**src/rtl/rv32i_inst_encoder.sv**
```systemverilog
`default_nettype none
// +--------------------------------------------------------------------------+
// | rv32i_inst_encoder: two-stage RV32I field-bundle to instruction encoder.  |
// | Define RV32I_ENCODER_CHECK_EN to flag unencodable bundles on out_err.     |
// | Revision: 1.0                                                             |
// +--------------------------------------------------------------------------+
module rv32i_inst_encoder (
  input  logic        clk,
  input  logic        rst,
  input  logic        in_valid,
  output logic        in_ready,
  input  logic [6:0]  in_opcode,
  input  logic [4:0]  in_rd,
  input  logic [4:0]  in_rs1,
  input  logic [4:0]  in_rs2,
  input  logic [2:0]  in_funct3,
  input  logic [6:0]  in_funct7,
  input  logic [31:0] in_imm,
  output logic        out_valid,
  input  logic        out_ready,
  output logic [31:0] out_inst,
  output logic        out_err
);

  localparam logic [6:0] C_OP_OP     = 7'h33;
  localparam logic [6:0] C_OP_IMM    = 7'h13;
  localparam logic [6:0] C_OP_LOAD   = 7'h03;
  localparam logic [6:0] C_OP_JALR   = 7'h67;
  localparam logic [6:0] C_OP_SYSTEM = 7'h73;
  localparam logic [6:0] C_OP_FENCE  = 7'h0F;
  localparam logic [6:0] C_OP_STORE  = 7'h23;
  localparam logic [6:0] C_OP_LUI    = 7'h37;
  localparam logic [6:0] C_OP_AUIPC  = 7'h17;
  localparam logic [6:0] C_OP_JAL    = 7'h6F;
  localparam logic [6:0] C_OP_BRANCH = 7'h63;

  typedef enum logic [2:0] {
    FMT_R  = 3'd0,
    FMT_I  = 3'd1,
    FMT_SH = 3'd2,
    FMT_S  = 3'd3,
    FMT_U  = 3'd4,
    FMT_J  = 3'd5,
    FMT_B  = 3'd6,
    FMT_X  = 3'd7
  } fmt_e;

  function automatic fmt_e classify(input logic [6:0] op, input logic [2:0] f3);
    fmt_e f;
    case (op)
      C_OP_OP:     f = FMT_R;
      C_OP_IMM:    f = (f3 == 3'd1 || f3 == 3'd5) ? FMT_SH : FMT_I;
      C_OP_LOAD,
      C_OP_JALR,
      C_OP_SYSTEM,
      C_OP_FENCE:  f = FMT_I;
      C_OP_STORE:  f = FMT_S;
      C_OP_LUI,
      C_OP_AUIPC:  f = FMT_U;
      C_OP_JAL:    f = FMT_J;
      C_OP_BRANCH: f = FMT_B;
      default:     f = FMT_X;
    endcase
    return f;
  endfunction

  // Stage 1 state
  logic        s1_valid_q, s1_valid_d;
  logic [6:0]  s1_op_q,    s1_op_d;
  logic [4:0]  s1_rd_q,    s1_rd_d;
  logic [4:0]  s1_rs1_q,   s1_rs1_d;
  logic [4:0]  s1_rs2_q,   s1_rs2_d;
  logic [2:0]  s1_f3_q,    s1_f3_d;
  logic [6:0]  s1_f7_q,    s1_f7_d;
  logic [31:0] s1_imm_q,   s1_imm_d;
  fmt_e        s1_fmt_q,   s1_fmt_d;

  // Stage 2 state
  logic        out_valid_q, out_valid_d;
  logic [31:0] out_inst_q,  out_inst_d;
  logic        out_err_q,   out_err_d;

  logic        s2_can_load;
  logic [31:0] enc_inst;
  logic        enc_err;

  assign s2_can_load = !out_valid_q || out_ready;
  assign in_ready    = !s1_valid_q || s2_can_load;
  assign out_valid   = out_valid_q;
  assign out_inst    = out_inst_q;
  assign out_err     = out_err_q;

  always_comb begin
    s1_valid_d = s1_valid_q;
    s1_op_d    = s1_op_q;
    s1_rd_d    = s1_rd_q;
    s1_rs1_d   = s1_rs1_q;
    s1_rs2_d   = s1_rs2_q;
    s1_f3_d    = s1_f3_q;
    s1_f7_d    = s1_f7_q;
    s1_imm_d   = s1_imm_q;
    s1_fmt_d   = s1_fmt_q;
    if (in_ready) begin
      s1_valid_d = in_valid;
    end
    if (in_valid && in_ready) begin
      s1_op_d  = in_opcode;
      s1_rd_d  = in_rd;
      s1_rs1_d = in_rs1;
      s1_rs2_d = in_rs2;
      s1_f3_d  = in_funct3;
      s1_f7_d  = in_funct7;
      s1_imm_d = in_imm;
      s1_fmt_d = classify(in_opcode, in_funct3);
    end
  end

  // Unknown opcodes fall through to the I-type packing.
  always_comb begin
    enc_inst = '0;
    case (s1_fmt_q)
      FMT_R:  enc_inst = {s1_f7_q, s1_rs2_q, s1_rs1_q, s1_f3_q, s1_rd_q, s1_op_q};
      FMT_SH: enc_inst = {s1_f7_q, s1_imm_q[4:0], s1_rs1_q, s1_f3_q, s1_rd_q, s1_op_q};
      FMT_S:  enc_inst = {s1_imm_q[11:5], s1_rs2_q, s1_rs1_q, s1_f3_q,
                          s1_imm_q[4:0], s1_op_q};
      FMT_U:  enc_inst = {s1_imm_q[31:12], s1_rd_q, s1_op_q};
      FMT_J:  enc_inst = {s1_imm_q[20], s1_imm_q[10:1], s1_imm_q[11],
                          s1_imm_q[19:12], s1_rd_q, s1_op_q};
      FMT_B:  enc_inst = {s1_imm_q[12], s1_imm_q[10:5], s1_rs2_q, s1_rs1_q, s1_f3_q,
                          s1_imm_q[4:1], s1_imm_q[11], s1_op_q};
      default: enc_inst = {s1_imm_q[11:0], s1_rs1_q, s1_f3_q, s1_rd_q, s1_op_q};
    endcase
  end

`ifdef RV32I_ENCODER_CHECK_EN
  logic imm12_ok;
  logic imm13_ok;
  logic imm21_ok;

  assign imm12_ok = (s1_imm_q[31:11] == {21{s1_imm_q[11]}});
  assign imm13_ok = (s1_imm_q[31:12] == {20{s1_imm_q[12]}}) && !s1_imm_q[0];
  assign imm21_ok = (s1_imm_q[31:20] == {12{s1_imm_q[20]}}) && !s1_imm_q[0];

  always_comb begin
    enc_err = 1'b0;
    case (s1_fmt_q)
      FMT_I,
      FMT_S:  enc_err = !imm12_ok;
      FMT_SH: enc_err = !imm12_ok || (s1_imm_q[11:5] != 7'd0);
      FMT_U:  enc_err = (s1_imm_q[11:0] != 12'd0);
      FMT_J:  enc_err = !imm21_ok;
      FMT_B:  enc_err = !imm13_ok;
      FMT_X:  enc_err = 1'b1;
      default: enc_err = 1'b0;
    endcase
  end
`else
  assign enc_err = 1'b0;
`endif

  always_comb begin
    out_valid_d = out_valid_q;
    out_inst_d  = out_inst_q;
    out_err_d   = out_err_q;
    if (s2_can_load) begin
      out_valid_d = s1_valid_q;
      if (s1_valid_q) begin
        out_inst_d = enc_err ? 32'h0000_0000 : enc_inst;
        out_err_d  = enc_err;
      end
    end
  end

  always_ff @(posedge clk or posedge rst) begin
    if (rst) begin
      s1_valid_q  <= 1'b0;
      s1_op_q     <= '0;
      s1_rd_q     <= '0;
      s1_rs1_q    <= '0;
      s1_rs2_q    <= '0;
      s1_f3_q     <= '0;
      s1_f7_q     <= '0;
      s1_imm_q    <= '0;
      s1_fmt_q    <= FMT_I;
      out_valid_q <= 1'b0;
      out_inst_q  <= '0;
      out_err_q   <= 1'b0;
    end else begin
      s1_valid_q  <= s1_valid_d;
      s1_op_q     <= s1_op_d;
      s1_rd_q     <= s1_rd_d;
      s1_rs1_q    <= s1_rs1_d;
      s1_rs2_q    <= s1_rs2_d;
      s1_f3_q     <= s1_f3_d;
      s1_f7_q     <= s1_f7_d;
      s1_imm_q    <= s1_imm_d;
      s1_fmt_q    <= s1_fmt_d;
      out_valid_q <= out_valid_d;
      out_inst_q  <= out_inst_d;
      out_err_q   <= out_err_d;
    end
  end

endmodule
`default_nettype wire
```
**config.mk**
```make
export PLATFORM = asap7
export DESIGN_NAME = rv32i_inst_encoder
export DESIGN_NICKNAME = d
export VERILOG_FILES = /design/src/rtl/rv32i_inst_encoder.sv
export SDC_FILE = /design/constraint.sdc
export NUM_CORES = 1
export LEC_CHECK = 0
export BUFFER_PORTS_ARGS = -buffer_cell BUFx2_ASAP7_75t_R
export CAP_MARGIN = 5
export CORE_MARGIN = 2
export CORE_UTILIZATION = 55
export CORNER = WC
export CTS_BUF_LIST = BUFx4_ASAP7_75t_R BUFx8_ASAP7_75t_R
export CTS_CLUSTER_SIZE = 8
export DETAILED_ROUTE_END_ITERATION = 6
export PLACE_DENSITY = 0.77
export SLEW_MARGIN = 10
export SYNTH_ARGS = -nofsm -noshare
export SYNTH_HDL_FRONTEND = slang
export SYNTH_SLANG_ARGS = --single-unit
```
**constraint.sdc**
```tcl
# times in ps, capacitances in fF
create_clock -name clk -period 830 [get_ports clk]
set_input_delay 124.5 -clock clk [delete_from_list [all_inputs] [get_ports clk]]
set_output_delay 124.5 -clock clk [all_outputs]
set_load 2 [all_outputs]
```
==> results_dict.tcl, run 1 <==
set metrics [dict create \
    grt_setup_unrepaired "no" \
    clock-root-buffer "BUFx4_ASAP7_75t_R" \
    route.detailed.wl_per_inst_um 1.91 \
    slew_viol_final 0 \
    timing.hold.worst.class "input pin to flop" \
    layout-area-overhead-vs-synth_pct 18.3 \
    finalCritPeriodShare_pct 65.2 \
    max_cap_violations 0 \
    tritoncts "done" \
    worst_path_max_delay_cell "BUFx5_ASAP7_75t_R" \
    postSynthAreaPerCell_um2 0.150 \
    critical_path.startpoint_type "flop" \
    drt_drc_violations_left 0 \
    outcome "finished clean" \
    worst_path_cell_chain "OR3x1, NAND2x2, BUFx5, OA21x2" \
    cpLargestDelayFamily "simple AND/OR/NAND/NOR gates" \
    gr-total-overflow 0 \
    yosysUniqueCellTypes 30 \
    numPortBuffers 101 \
    wire_length_of_the_first_global_routing_pass_um 2350 \
    m4_wirelength_um 187 \
    post_synth_instance_area_um2 73.5 \
    grt_max_degree 57 \
    total_die_area_um2 242 \
    design.core.area_um2 130 \
    htree_levels 3 \
    synth_commonest_cells "101 x DFFASRHQNx1_ASAP7_75t_R, 87 x NAND2x1_ASAP7_75t_R, 81 x OA21x2_ASAP7_75t_R" \
    post_cts.repair.setup_buffers 0 \
    setup_viol_count_final 0 \
    initial_core_util_pct 56.4 \
    dominant_cells_by_area_after_synthesis "DFFASRHQNx1_ASAP7_75t_R 52%, OA21x2_ASAP7_75t_R 11%, NAND2x1_ASAP7_75t_R 10%" \
    gpl.final_weighted_congestion 0.559 \
    floorplan.rows 42 \
    setup-tns-final_ps 0 \
    count_of_clock_tree_sinks 101 \
    drt_first_pass_iters 3 \
    worst_slew_pin_slew_ps 226 \
    ctsResizeCount 0 \
    fin_crit_ps 541 \
    synthDominantAreaCellType "DFFASRHQNx1_ASAP7_75t_R" \
    netlist.area_leader.share_pct 52.1 \
    layoutNonFillerInstCount 765 \
    clk_pin_slew_ps 42 \
    worst_ep_required_time_ps 898 \
    cellPowerDensity_nw_per_um2 3400 \
    die_y_um 15.6 \
    grt_use_total_pct 7.45 \
    synth-seq-area-share_pct 52.1 \
    vias_in_the_first_global_route 4582 \
    cts_hold_repair.buffers 0 \
    fillerInstances 737 \
    m2_length_um 531 \
    m3WireLength_um 668 \
    critPathKind "flop to flop" \
    worstPathArrival_ps 609 \
    die_w_um 15.6 \
    design.portCount 103 \
    synthCells 491 \
    async_flop_share_pct 100 \
    diodes 0 \
    power_leakage_nw 734 \
    nets 744 \
    worstSkewPairLatency_ps 96 \
    cts.path.max_buffers 2 \
    detail_route.iter0.violations 106 \
    critical_path_peak_fanout 43 \
    hpwl_um 1120 \
    yosysWarningCount 1 \
    dp.cells 749 \
    cts_buffers 9 \
    relSlewSlack_pct 29.4 \
    dr_total_vias 4970 \
    setup.worst_path.end_class "flop" \
    detail_route.vias_per_cell 6.50 \
    ant_nets_after_route 0 \
    timing.critical_path.slowest_cell_delay_ps 123 \
    synthMostInstantiatedCell "DFFASRHQNx1_ASAP7_75t_R" \
    worst_vdd_drop_uv 1240 \
    timing_hold_violations_final 0 \
    finalClockSkew_ps 6.59 \
    layout.core_utilization_pct 66.7 \
    path_buf_inv 1 \
    finalWirelength_um 1460 \
    synth-seq-cells 101 \
    postSynth.topFlopCell "DFFASRHQNx1_ASAP7_75t_R" \
    fmax_mhz 1850 \
    post_route_cells_drive_above_1_share_pct 37.3 \
]
[cells by family after synthesis]
| kind of cell | Yosys count | share of synthesized area (%) |
|---|---|---|
| simple gates | 136 | 16.5 |
| other cells | 2 | 0.119 |
| xor+xnor | 4 | 0.872 |
| flops | 101 | 52.1 |
| compound gates | 158 | 22.6 |
| buf+inv | 90 | 7.79 |
[worst register-to-register path: stages (launching register included)]
cell	delay, ps
DFFASRHQNx1_ASAP7_75t_R	120
OR3x1_ASAP7_75t_R	83
NAND2x2_ASAP7_75t_R	122
BUFx5_ASAP7_75t_R	124
OA21x2_ASAP7_75t_R	64
[power by group]
group | switching (mW) | internal [mW] | leakage [nW]
sequential | 0.0147 | 0.127 | 268
combinational | 0.0441 | 0.0454 | 435
clock | 0.0351 | 0.0290 | 30.9
total | 0.0939 | 0.201 | 734
[registers in the layout, summed over array words and instances, names as in the netlist]
signal	flops
s1_f3_q	3
s1_f7_q	7
s1_op_q	7
s1_imm_q	32
s1_fmt_q	3
s1_rs2_q	5
out_inst	32
s1_valid_q	1
out_valid	1
s1_rd_q	5
s1_rs1_q	5
[stage by stage]
step / instance area, um2 / hold WS [ps] / power, mW / setup slack, ps
CTS: 87.0 / 37.6 / 0.298 / 295
floorplan: 77.9 / 80.7 / 0.215 / 90.1
global placement: 85.1 / 83.8 / 0.234 / 268
global route: 87.0 / 33.2 / 0.307 / 272
finish: 87.0 / 39.8 / 0.296 / 289
detailed placement: 85.1 / 84.5 / 0.235 / 262
[worst paths after layout]
path	slack, ps	start	cells past startpoint	to
setup / recovery	289	out_valid	4	s1_rs2_q[3]
hold / removal	40	out_ready	2	out_valid
setup reg to reg	289	out_valid	4	s1_rs2_q[3]
max in group asynchronous	545	rst	3	out_inst[9]
hold reg to reg	82	out_inst[23]	1	out_inst[23]
min in group asynchronous	65	rst	2	s1_rd_q[2]
[per-layer routing]
layer	GRT usage (%)	share of wire, %
M2	16.8	36
M3	13.8	46
M4	3.05	13
M5	3.03	5.3
M6	0	0
M7	0	0
[layout make-up]
class | instances | area [um2] | share of cell area, %
Tap cell | 84 | 2.45 | 2.82
Tie cell | 102 | 4.46 | 5.13
Sequential cell | 101 | 38.3 | 44.0
Multi-Input combinational cell | 298 | 29.4 | 33.8
Clock buffer | 13 | 1.62 | 1.86
Inverter | 58 | 2.68 | 3.08
Timing Repair Buffer | 106 | 7.84 | 9.02
Clock inverter | 3 | 0.204 | 0.235
[layout by cell type (no fill, tap or decap), drive strengths merged, types with 6 or more instances in the layout]
cell       count
BUF          119
DFFASRHQN    101
TIEHI        101
NAND2         89
OA21          81
INV           61
AO21          27
OA211         26
AOI21         13
OR3           12
OR2            9
NOR2           8
AND2           7
OAI21          7
AND4           6
(Power assumes the default switching activity.)
==> run 2, diff against run 1 <==
==> constraint.sdc (replaced) <==
# times in ps, capacitances in fF
create_clock -name clk -period 510 [get_ports clk]
set_input_delay 76.5 -clock clk [delete_from_list [all_inputs] [get_ports clk]]
set_output_delay 76.5 -clock clk [all_outputs]
set_load 2 [all_outputs]
==> results_dict.tcl, run 2 (synthesis results as in run 1) <==
set metrics [dict create \
    finalCritPeriodShare_pct 90.7 \
    final_critical_path_setup_slack_ps 47.5 \
    drt_drc_violations_left 0 \
    critical_path.startpoint_type "flop" \
    slew_viol_final 0 \
    hpwl_um 1140 \
    diodes 0 \
    die_w_um 15.6 \
    worstPathArrival_ps 531 \
    drt_first_pass_iters 4 \
    cts.path.max_buffers 2 \
    fin_crit_ps 463 \
    cellPowerDensity_nw_per_um2 5370 \
    design.core.area_um2 130 \
    clock-root-buffer "BUFx4_ASAP7_75t_R" \
    route.detailed.wl_per_inst_um 1.86 \
    post_cts.repair.setup_buffers 0 \
    worst_path_cell_chain "OR3x1, NAND2x2, BUFx3, OA21x2" \
    worst_vdd_drop_uv 2390 \
    worst_ep_required_time_ps 579 \
    logic_gate_share_of_total_power_pct 31.8 \
    clk_pin_slew_ps 44 \
    nets 778 \
    timing.critical_path.slowest_cell_delay_ps 120 \
    layout-area-overhead-vs-synth_pct 21.7 \
    vias_in_the_first_global_route 4590 \
    timing_hold_violations_final 0 \
    worstSkewPairLatency_ps 98 \
    power_leakage_nw 769 \
    setup.worst_path.end "s1_f7_q[6]" \
    ff2ff_setup_slack_ps 47 \
    grt_max_degree 53 \
    critical_path_peak_fanout 25 \
    relSlewSlack_pct 39.3 \
    dr_total_vias 5133 \
    worstSetupStartpoint "s1_valid_q" \
    outcome "finished clean" \
    wire_length_of_the_first_global_routing_pass_um 2360 \
    total_die_area_um2 242 \
    floorplan.rows 42 \
    clock_power_share_pct 20.8 \
    initial_core_util_pct 56.4 \
    fmax_mhz 2160 \
    reg2reg_depth 4 \
    total_power_uw 481 \
    worst_path_max_delay_cell "DFFASRHQNx1_ASAP7_75t_R" \
    internal_power_uw 325 \
    finalWirelength_um 1490 \
    count_of_clock_tree_sinks 101 \
    gpl.final_weighted_congestion 0.557 \
    ant_nets_after_route 0 \
    ctsResizeCount 0 \
    timing.hold.worst.class "input pin to flop" \
    share_seq_of_total_power_pct 47.5 \
    layout.core_utilization_pct 68.6 \
    setup.worst_path.end_class "flop" \
    total_switching_power_uw 154 \
    grt_use_total_pct 7.50 \
    tritoncts "done" \
    critical_path.reg2reg.startpoint "s1_valid_q" \
    numPortBuffers 101 \
    critPathKind "flop to flop" \
    mostFrequentLayoutCells "133 x BUFx2_ASAP7_75t_R, 101 x DFFASRHQNx1_ASAP7_75t_R, 101 x TIEHIx1_ASAP7_75t_R" \
    most_common_library_cell_in_the_layout_ignoring_fill_and_taps "BUFx2_ASAP7_75t_R" \
    gr-total-overflow 0 \
    switching_share_pct 32.1 \
    worst_slew_pin_slew_ps 194 \
    cts_buffers 9 \
    grt_setup_unrepaired "no" \
    die_y_um 15.6 \
    post_route_cells_drive_above_1_share_pct 40.3 \
    place_worst_setup_slack_ps 55.7 \
    detail_route.iter0.violations 139 \
    htree_levels 3 \
    detail_route.vias_per_cell 6.42 \
    cts_hold_repair.buffers 1 \
    setup_viol_count_final 0 \
    finalClockSkew_ps 8.07 \
    setup-tns-final_ps 0 \
    rr_endpoint "s1_f7_q[6]" \
    design.portCount 103 \
    max_cap_violations 0 \
]
run 2: cell types whose count changed in the layout (fill, tap and decap cells not counted), sizes merged:
cell / delta
INV: +1
BUF: +33
run 2: cell type report:
type	instances	area, um2
Clock buffer	12	1.44
Clock inverter	4	0.248
Fill cell	675	41.0
Inverter	58	2.68
Multi-Input combinational cell	298	29.4
Sequential cell	101	38.3
Tap cell	84	2.45
Tie cell	102	4.46
Timing Repair Buffer	140	10.5
run 2: metal layers:
metal  GRT usage [%]  up-vias  routed length (um)
M1                 -     1941                   -
M2              16.7     2799                 544
M3              14.0      326                 691
M4              3.53       67                 171
M5              2.75        0                  80
M6                 0        0                   0
M7                 0        -                   0
run 2: power by group through the flow:
stage	clock [mW]	combinational [mW]	sequential [mW]
after floorplan	0	0.119	0.230
after global placement	0	0.149	0.233
after detailed placement	0	0.151	0.233
after CTS	0.101	0.151	0.228
after global routing	0.106	0.162	0.230
final	0.0997	0.153	0.228
run 2: how the worst min path moves through the flow:
stage	from	endpoint	slack, ps	cells after the start
after floorplan	out_ready	out_valid	69	1
after global placement	out_inst[30]	out_inst[30]	84	1
after detailed placement	out_inst[28]	out_inst[28]	85	1
after CTS	in_imm[15]	s1_imm_q[15]	3	2
after global routing	in_funct7[0]	s1_f7_q[0]	0.02	2
final	in_imm[30]	s1_imm_q[30]	7	2
run 2: stage by stage:
stage               hold slack (ps)  cell area [um2]  cells
global route                 0.0219             89.5    799
detailed placement             85.0             85.9    757
global placement               83.8             85.9    757
CTS                            3.47             87.7    774
floorplan                      69.0             77.9    591
finish                         6.96             89.5    799
run 2: critical path: cells and delay by family, from the launching register on:
family / cells / cell delay (ps)
and+or+nand+nor: 2 / 161
DFF: 1 / 120
buffers and inverters: 1 / 93
AOI/OAI and AO/OA: 1 / 54
